`src/rtl/coin_vend_ctrl_if.sv`:
```
// Coin-sense / actuator bundle for the vending controller; master drives coins and
// requests, slave (the controller) drives the registered dispense/return/status outputs.
interface coin_vend_ctrl_if #(
   parameter int CREDIT_W = 4
);
   logic                coin_q_i;
   logic                coin_d_i;
   logic                coin_n_i;
   logic                cancel_i;
   logic                restock_i;
   logic                release_o;
   logic                ret_q_o;
   logic                ret_d_o;
   logic                ret_n_o;
   logic                coin_rej_o;
   logic                busy_o;
   logic                sold_out_o;
   logic [CREDIT_W-1:0] credit_o;

   modport master (
      output coin_q_i, coin_d_i, coin_n_i, cancel_i, restock_i,
      input  release_o, ret_q_o, ret_d_o, ret_n_o, coin_rej_o, busy_o, sold_out_o, credit_o
   );

   modport slave (
      input  coin_q_i, coin_d_i, coin_n_i, cancel_i, restock_i,
      output release_o, ret_q_o, ret_d_o, ret_n_o, coin_rej_o, busy_o, sold_out_o, credit_o
   );
endinterface

```
`src/rtl/coin_vend_ctrl.sv`:
```
// Vending controller: credit accumulation, one-cycle release, greedy one-coin-per-cycle change.
// Release one cycle after the completing coin; coins offered while busy or sold out are rejected.
module coin_vend_ctrl #(
   parameter int PRICE      = 7,
   parameter int CREDIT_W   = 4,
   parameter int STOCK_W    = 4,
   parameter int STOCK_INIT = 10
) (
   input logic              clk,
   input logic              rst_n,
   coin_vend_ctrl_if.slave  bus
);
   typedef enum logic [1:0] {
      IDLE   = 2'd0,
      VEND   = 2'd1,
      CHANGE = 2'd2
   } state_e;

   localparam logic [CREDIT_W:0]  PRICE_W      = (CREDIT_W+1)'(PRICE);
   localparam logic [CREDIT_W:0]  VAL_Q        = (CREDIT_W+1)'(5);
   localparam logic [CREDIT_W:0]  VAL_D        = (CREDIT_W+1)'(2);
   localparam logic [CREDIT_W:0]  VAL_N        = (CREDIT_W+1)'(1);
   localparam logic [STOCK_W-1:0] STOCK_INIT_W = STOCK_W'(STOCK_INIT);

   state_e              state_q, state_d;
   logic [CREDIT_W-1:0] credit_q, credit_d;
   logic [STOCK_W-1:0]  stock_q, stock_d;
   logic                coin_rej_q, coin_rej_d;

   logic [CREDIT_W:0]   coin_val;
   logic                coin_any;
   logic [CREDIT_W:0]   credit_ext;
   logic [CREDIT_W:0]   total;
   logic [CREDIT_W:0]   after_price;
   logic [CREDIT_W:0]   ret_val;
   logic [CREDIT_W:0]   after_ret;
   logic                ge_q;
   logic                ge_d;
   logic                sold_out;

   // Only the highest-valued simultaneous coin counts; lower ones vanish silently.
   always_comb begin
      coin_val = '0;
      if (bus.coin_q_i) begin
         coin_val = VAL_Q;
      end else if (bus.coin_d_i) begin
         coin_val = VAL_D;
      end else if (bus.coin_n_i) begin
         coin_val = VAL_N;
      end
   end

   assign coin_any    = (coin_val != '0);
   assign credit_ext  = {1'b0, credit_q};
   assign total       = credit_ext + coin_val;
   assign after_price = total - PRICE_W;
   assign ge_q        = (credit_ext >= VAL_Q);
   assign ge_d        = (credit_ext >= VAL_D);
   assign ret_val     = ge_q ? VAL_Q : (ge_d ? VAL_D : VAL_N);
   assign after_ret   = credit_ext - ret_val;
   assign sold_out    = (stock_q == '0);

   always_comb begin
      state_d    = state_q;
      credit_d   = credit_q;
      stock_d    = stock_q;
      coin_rej_d = 1'b0;
      case (state_q)
         IDLE: begin
            if (bus.cancel_i && (credit_q != '0)) begin
               state_d    = CHANGE;
               coin_rej_d = coin_any;
            end else if (coin_any && sold_out) begin
               coin_rej_d = 1'b1;
            end else if (coin_any) begin
               if (total < PRICE_W) begin
                  credit_d = total[CREDIT_W-1:0];
               end else begin
                  credit_d = after_price[CREDIT_W-1:0];
                  stock_d  = stock_q - 1'b1;
                  state_d  = VEND;
               end
            end
         end
         VEND: begin
            coin_rej_d = coin_any;
            state_d    = (credit_q != '0) ? CHANGE : IDLE;
         end
         CHANGE: begin
            coin_rej_d = coin_any;
            credit_d   = after_ret[CREDIT_W-1:0];
            if (after_ret == '0) begin
               state_d = IDLE;
            end
         end
         default: begin
            state_d = IDLE;
         end
      endcase
      if (bus.restock_i) begin
         stock_d = STOCK_INIT_W;
      end
   end

   always_ff @(posedge clk) begin
      if (!rst_n) begin
         state_q    <= IDLE;
         credit_q   <= '0;
         stock_q    <= STOCK_INIT_W;
         coin_rej_q <= 1'b0;
      end else begin
         state_q    <= state_d;
         credit_q   <= credit_d;
         stock_q    <= stock_d;
         coin_rej_q <= coin_rej_d;
      end
   end

   // Outputs depend on registered state only, so actuators never see an input glitch.
   assign bus.release_o  = (state_q == VEND);
   assign bus.ret_q_o    = (state_q == CHANGE) && ge_q;
   assign bus.ret_d_o    = (state_q == CHANGE) && !ge_q && ge_d;
   assign bus.ret_n_o    = (state_q == CHANGE) && !ge_d;
   assign bus.coin_rej_o = coin_rej_q;
   assign bus.busy_o     = (state_q != IDLE);
   assign bus.sold_out_o = sold_out;
   assign bus.credit_o   = credit_q;

endmodule

```
`src/flat_wrapper.sv`:
```
// flat-port wrapper written by rule: the top's interface ports become plain ports
module coin_vend_ctrl_flat 
#(
   parameter int PRICE      = 7,
   parameter int CREDIT_W   = 4,
   parameter int STOCK_W    = 4,
   parameter int STOCK_INIT = 10
)
  (clk, rst_n, bus_coin_q_i, bus_coin_d_i, bus_coin_n_i, bus_cancel_i, bus_restock_i, bus_release_o, bus_ret_q_o, bus_ret_d_o, bus_ret_n_o, bus_coin_rej_o, bus_busy_o, bus_sold_out_o, bus_credit_o);
  coin_vend_ctrl_if #(.CREDIT_W(CREDIT_W)) bus_i ();
  input logic clk;
  input logic rst_n;
  input wire logic [$bits(bus_i.coin_q_i)-1:0] bus_coin_q_i;
  input wire logic [$bits(bus_i.coin_d_i)-1:0] bus_coin_d_i;
  input wire logic [$bits(bus_i.coin_n_i)-1:0] bus_coin_n_i;
  input wire logic [$bits(bus_i.cancel_i)-1:0] bus_cancel_i;
  input wire logic [$bits(bus_i.restock_i)-1:0] bus_restock_i;
  output wire logic [$bits(bus_i.release_o)-1:0] bus_release_o;
  output wire logic [$bits(bus_i.ret_q_o)-1:0] bus_ret_q_o;
  output wire logic [$bits(bus_i.ret_d_o)-1:0] bus_ret_d_o;
  output wire logic [$bits(bus_i.ret_n_o)-1:0] bus_ret_n_o;
  output wire logic [$bits(bus_i.coin_rej_o)-1:0] bus_coin_rej_o;
  output wire logic [$bits(bus_i.busy_o)-1:0] bus_busy_o;
  output wire logic [$bits(bus_i.sold_out_o)-1:0] bus_sold_out_o;
  output wire logic [$bits(bus_i.credit_o)-1:0] bus_credit_o;
  assign bus_i.coin_q_i = bus_coin_q_i;
  assign bus_i.coin_d_i = bus_coin_d_i;
  assign bus_i.coin_n_i = bus_coin_n_i;
  assign bus_i.cancel_i = bus_cancel_i;
  assign bus_i.restock_i = bus_restock_i;
  assign bus_release_o = bus_i.release_o;
  assign bus_ret_q_o = bus_i.ret_q_o;
  assign bus_ret_d_o = bus_i.ret_d_o;
  assign bus_ret_n_o = bus_i.ret_n_o;
  assign bus_coin_rej_o = bus_i.coin_rej_o;
  assign bus_busy_o = bus_i.busy_o;
  assign bus_sold_out_o = bus_i.sold_out_o;
  assign bus_credit_o = bus_i.credit_o;
  coin_vend_ctrl #(.PRICE(PRICE), .CREDIT_W(CREDIT_W), .STOCK_W(STOCK_W), .STOCK_INIT(STOCK_INIT)) u_core (.clk(clk), .rst_n(rst_n), .bus(bus_i));
endmodule
```
`config.mk`:
```
export PLATFORM = ihp-sg13g2
export DESIGN_NAME = coin_vend_ctrl_flat
export DESIGN_NICKNAME = d
export VERILOG_FILES = /design/src/rtl/coin_vend_ctrl_if.sv /design/src/rtl/coin_vend_ctrl.sv /design/src/flat_wrapper.sv
export SDC_FILE = /design/constraint.sdc
export NUM_CORES = 1
export LEC_CHECK = 0
export ABC_CLOCK_PERIOD_IN_PS = 3550
export BUFFER_PORTS_ARGS = -buffer_cell sg13g2_buf_2
export CAP_MARGIN = 20
export CORE_AREA = 18 18 81 84
export CTS_CLUSTER_DIAMETER = 200
export DETAILED_ROUTE_END_ITERATION = 12
export DIE_AREA = 0 0 99 102
export GPL_ROUTABILITY_DRIVEN = 0
export PLACE_DENSITY = 0.61
export SLEW_MARGIN = 20
export SYNTH_ARGS = -nofsm -noshare
export SYNTH_HDL_FRONTEND = slang
export SYNTH_SLANG_ARGS = --single-unit
```
`constraint.sdc`:
```
create_clock -name clk -period 3.55 [get_ports clk]
set_clock_uncertainty 0.05 [all_clocks]
set_input_delay 0.1775 -clock clk [delete_from_list [all_inputs] [get_ports clk]]
set_output_delay 0.1775 -clock clk [all_outputs]
set_load 0.02 [all_outputs]
```
==> results of run 1 <==
[stage by stage]
stage	cell area, sq um	std cells	hold WS, ns	setup slack, ns	total power, mW
floorplan	1800	140	0.213	2.30	0.464
global placement	1940	159	0.251	2.00	0.538
detailed placement	1940	159	0.253	1.89	0.539
CTS	1980	163	0.163	1.89	0.584
global route	1980	163	0.170	1.71	0.632
finish	1980	163	0.170	1.87	0.584
[cell usage in the layout, fill, tap and decap left out, types with 8 or more instances in the layout]
| cell | count |
|---|---|
| buf_2 | 20 |
| nor2_1 | 15 |
| o21ai_1 | 14 |
| dfrbpq_1 | 11 |
| tiehi | 11 |
| inv_1 | 9 |
| and2_1 | 8 |
| buf_1 | 8 |
[flip-flops by register name, summed over array words and instances, names as in the netlist]
| signal | cells |
|---|---|
| u_core.bus.credit_o | 4 |
| u_core.stock_q | 4 |
| u_core.state_q | 2 |
| u_core.bus.coin_rej_o | 1 |
[critical path, stage by stage (launching register included)]
cell      delay (ns)
dfrbpq_1        0.26
buf_1           0.18
buf_1           0.16
inv_1           0.08
nor4_1          0.21
a221oi_1        0.20
a21oi_2         0.15
nand3_1         0.16
a21o_1          0.14
[routing by layer]
| layer | GRT usage, % | up-vias | part of all wire [%] |
|---|---|---|---|
| Metal3 | 7.73 | 25 | 42 |
| Metal5 | 0 | - | 0 |
| Metal4 | 0 | 0 | 4.1 |
| Metal1 | - | 527 | - |
| Metal2 | 13.8 | 476 | 54 |
[cell type report]
| cell class | instances | area (sq um) |
|---|---|---|
| fillers | 257 | 2030 |
| multi-input cells | 104 | 1070 |
| flip-flops and latches | 11 | 539 |
| repair buffers | 25 | 212 |
| tie cells | 11 | 79.8 |
| inverters | 8 | 43.5 |
| clock buffers | 3 | 27.2 |
| clock inverters | 1 | 5.44 |
[cells by family (layout without fill, tap and decap cells)]
family	Yosys count	count (layout)	synth area share [%]
multiplexers	4	4	4.21
AO/OA/AOI/OAI	38	38	24.2
XOR/XNOR	3	3	2.52
other	1	11	0.421
buffers and inverters	14	37	6.42
AND/OR/NAND/NOR	59	59	31.0
flip-flops	11	11	31.2
[how the worst max path moves through the flow]
stage / start / end / cells past startpoint
detailed placement: u_core.bus.credit_o[1] / u_core.stock_q[3] / 8
finish: u_core.bus.credit_o[1] / u_core.stock_q[3] / 8
CTS: u_core.bus.credit_o[1] / u_core.stock_q[3] / 8
floorplan: u_core.bus.credit_o[0] / u_core.stock_q[3] / 7
global placement: u_core.bus.credit_o[2] / u_core.bus.credit_o[1] / 7
global route: u_core.bus.credit_o[1] / u_core.stock_q[3] / 8
[power groups by stage]
stage,logic [mW],registers [mW],clock network (mW)
2_1_floorplan,0.230,0.234,0
3_3_place_gp,0.309,0.229,0
3_5_place_dp,0.309,0.229,0
4_1_cts,0.311,0.226,0.0463
5_1_grt,0.351,0.229,0.0510
6_report,0.313,0.226,0.0447
==> summary.txt, run 1 <==
run status - complete, no violations
CP Capture Type - register
Tcrit/Tclk final - 47.4%
yosys warns - 1
WL per Instance - 22.1 um
Slew headroom - 83.1%
crit start category - register
RSZ-0062 raised after global routing - false
CTS buffer count - 3
clk sinks - 11
HP Start - rst_n
CTS tree - built
die width - 99 um
Die Y - 102 um
final layout net count - 171
max-fanout violation count - 0
CTS resizes - 0
maximum level of the CTS H-tree - 1
Bufs on Longest Clock Path - 2
Seq pwr share - 38.8%
Distinct cells, synth - 28
Core Util, Final - 49.3%
share of cells above drive strength 1 - 16.0%
Hold Path Class - in -> reg
Synth Register Bits - 11
syn avg cell area - 13.3 sq um
Row Count - 17
Setup CP Type - reg -> reg
Routed WL - 3.60 mm
DRT antenna net count - 0
LEAKAGE - 133 nW
Gate power share - 53.6%
Post-Syn Area - 1730 sq um
latest clock arrival within the worst-skew pair - 0.17 ns
Tightest Pin Transition - 0.423 ns
Hold Path End - u_core.bus.credit_o[2]
crit path max fanout - 7
post-synth top area cell - dfrbpq_1
global-route wire length before repair - 5.98 mm
hold path depth - 3
Psw - 0.232 mW
vias in the first global route - 1009
setup repair bufs after CTS - 0
gr usage total - 5.24%
Power Density - 295 nW/um^2
DIE AREA - 10100 sq um
# IOs - 18
Seq/Total Area, Yosys - 31.2%
Clk pwr share - 7.7%
Post-Synthesis Cells - 130
capturing point of the worst reg2reg path - u_core.stock_q[3]
# diodes - 0
DRT Metal2 WL - 1.95 mm
endpoints failing setup - 0
HPWL after DPL - 2.88 mm
Critical Path RT - 3.57 ns
Root Driver - buf_2
DRC Markers - 0
Metal3 WL - 1.50 mm
min Tclk post-route - 1.68 ns
initial antenna violation count - 0
Area growth syn-to-layout - 14.5%
Iteration-0 DRC Markers - 116
Int Pwr - 0.351 mW
Fin. Hold Viols - 0
maximum VDD drop - 2.13 mV
count leader, synth - nor2_1
Overflow after GRT - 0
DR vias - 1028
Core ar. - 4010 sq um
final number of max-transition violations - 0
Metal4 WL - 149 um
Starting Density - 43.0%
switching share of power - 39.8%
main flop type after synthesis - dfrbpq_1
DRT Pass-1 Iters - 4
Tapcells - 0
Max Freq - 0.594 GHz
worst r2r src - u_core.bus.credit_o[1]
largest cells by area after synthesis - dfrbpq_1, o21ai_1, nor2_1
Clk pin slew, worst setup/hold paths - 0.07 ns
most frequent cells after synthesis - nor2_1, o21ai_1, dfrbpq_1
Synth top area share - 31.2%
Critical Path AT - 1.70 ns
Reg2Reg Depth - 8
largest net degree at the start of global routing - 9
cts hold-fix bufs - 0
vias per std cell - 6.31
Port Buf Inserts - 17
Reg2Reg Setup Slack - 1.87 ns
setup TNS - 0 ns
max-cap violation count - 0
No activity file was read; power rests on OpenSTA's default activity.
==> run 2: changes to the inputs <==
ABC_CLOCK_PERIOD_IN_PS = 1350   (was 3550)
PLACE_DENSITY = 0.63   (was 0.61)
clock period = 1.35 ns   (was 3.55 ns; I/O delays follow)
==> summary.txt, run 2 (synthesis gave the netlist of run 1 again) <==
Fillers - 256
WL per Instance - 20.4 um
Clk pin slew, worst setup/hold paths - 0.06 ns
global-route wire length before repair - 6.08 mm
die width - 99 um
final layout net count - 188
DR vias - 1038
Routed WL - 3.67 mm
latest clock arrival within the worst-skew pair - 0.16 ns
max-cap violation count - 0
Starting Density - 43.0%
# IOs - 18
Tightest Pin Transition - 0.272 ns
Hold Path Class - in -> reg
Power Density - 764 nW/um^2
crit path max fanout - 8
CP Capture Type - register
Bufs on Longest Clock Path - 2
Total Power - 1.64 mW
final number of max-transition violations - 0
# diodes - 0
Setup CP Type - reg -> reg
gr usage total - 5.32%
Slew headroom - 89.1%
max-fanout violation count - 0
LEAKAGE - 123 nW
most frequent cells in the layout - buf_2, buf_1, nor2_1
vias in the first global route - 1028
Tapcells - 0
vias per std cell - 5.77
commonest non-fill, non-tap cell in the layout - buf_2
DRT antenna net count - 0
HPWL after DPL - 2.88 mm
DRT Pass-1 Iters - 4
DRC Markers - 0
run status - complete, no violations
Core Util, Final - 53.4%
Fin. Hold Viols - 0
CTS tree - built
clk sinks - 11
endpoints failing setup - 0
Reg2Reg Setup Slack - 0.08 ns
Die Y - 102 um
Root Driver - buf_2
Tcrit/Tclk final - 94.4%
min Tclk post-route - 1.27 ns
Core ar. - 4010 sq um
maximum VDD drop - 7.84 mV
initial antenna violation count - 0
Overflow after GRT - 0
Row Count - 17
crit start category - register
Iteration-0 DRC Markers - 62
Critical Path RT - 1.35 ns
Area growth syn-to-layout - 24.1%
Max Freq - 0.785 GHz
share of cells above drive strength 1 - 19.4%
maximum level of the CTS H-tree - 1
largest net degree at the start of global routing - 9
Critical Path AT - 1.28 ns
CTS buffer count - 3
cts hold-fix bufs - 0
Port Buf Inserts - 17
DIE AREA - 10100 sq um
## run 2: per-layer routing
metal / wire [um] / global-route usage (%) / up-vias / part of all wire, %
Metal1: - / - / 561 / -
Metal3: 1550 / 8.51 / 28 / 42
Metal2: 1980 / 13.2 / 449 / 54
Metal5: 0 / 0 / - / 0
Metal4: 139 / 0 / 0 / 3.8
## run 2: critical path, cell delays in order, from the launching register on
cell and delay, ns:
dfrbpq_2 0.23, buf_1 0.09, mux2_1 0.16, a221oi_1 0.14
buf_2 0.13, a21oi_2 0.09, buf_1 0.09, nand2b_2 0.04
mux2_1 0.16
## run 2: cell type report
| cell class | count | area (sq um) | share of cell area, % |
|---|---|---|---|
| clock buffer | 3 | 27.2 | 1.27 |
| clock inverter | 1 | 5.44 | 0.254 |
| inverter | 8 | 43.5 | 2.03 |
| multi-input combinational | 104 | 1090 | 50.8 |
| sequential | 11 | 544 | 25.4 |
| tie | 11 | 79.8 | 3.73 |
| timing repair buffer | 42 | 354 | 16.5 |
## run 2: power breakdown
part           internal, mW  switching [mW]
clock                0.0466          0.0660
combinational         0.405           0.518
sequential            0.546          0.0528
## run 2: final timing paths
kind / from / endpoint / cells past startpoint
worst max-delay path: u_core.bus.credit_o[1] / u_core.stock_q[1] / 8
worst max register to register: u_core.bus.credit_o[1] / u_core.stock_q[1] / 8
worst min register to register: u_core.stock_q[3] / u_core.stock_q[3] / 1
worst min-delay path: bus_cancel_i / u_core.state_q[1] / 3
## run 2: what timing repair did
| action | CTS | global route |
|---|---|---|
| setup buffers | 0 | 8 |
| resized for setup | 1 | 7 |
| pin swaps | 0 | 7 |
| setup endpoints to repair | 1 | 8 |
## run 2: through the flow
step | instances | hold slack [ns] | setup TNS [ns] | setup WS [ns] | area (sq um)
5_1_grt | 180 | 0.0532 | -0.00915 | -0.00915 | 2140
4_1_cts | 172 | 0.0485 | 0 | 0.0160 | 2050
6_report | 180 | 0.0578 | 0 | 0.0753 | 2140
3_5_place_dp | 168 | 0.231 | 0 | 0.0129 | 2010
3_3_place_gp | 168 | 0.229 | 0 | 0.0751 | 2010
2_1_floorplan | 140 | 0.103 | 0 | 0.0983 | 1800
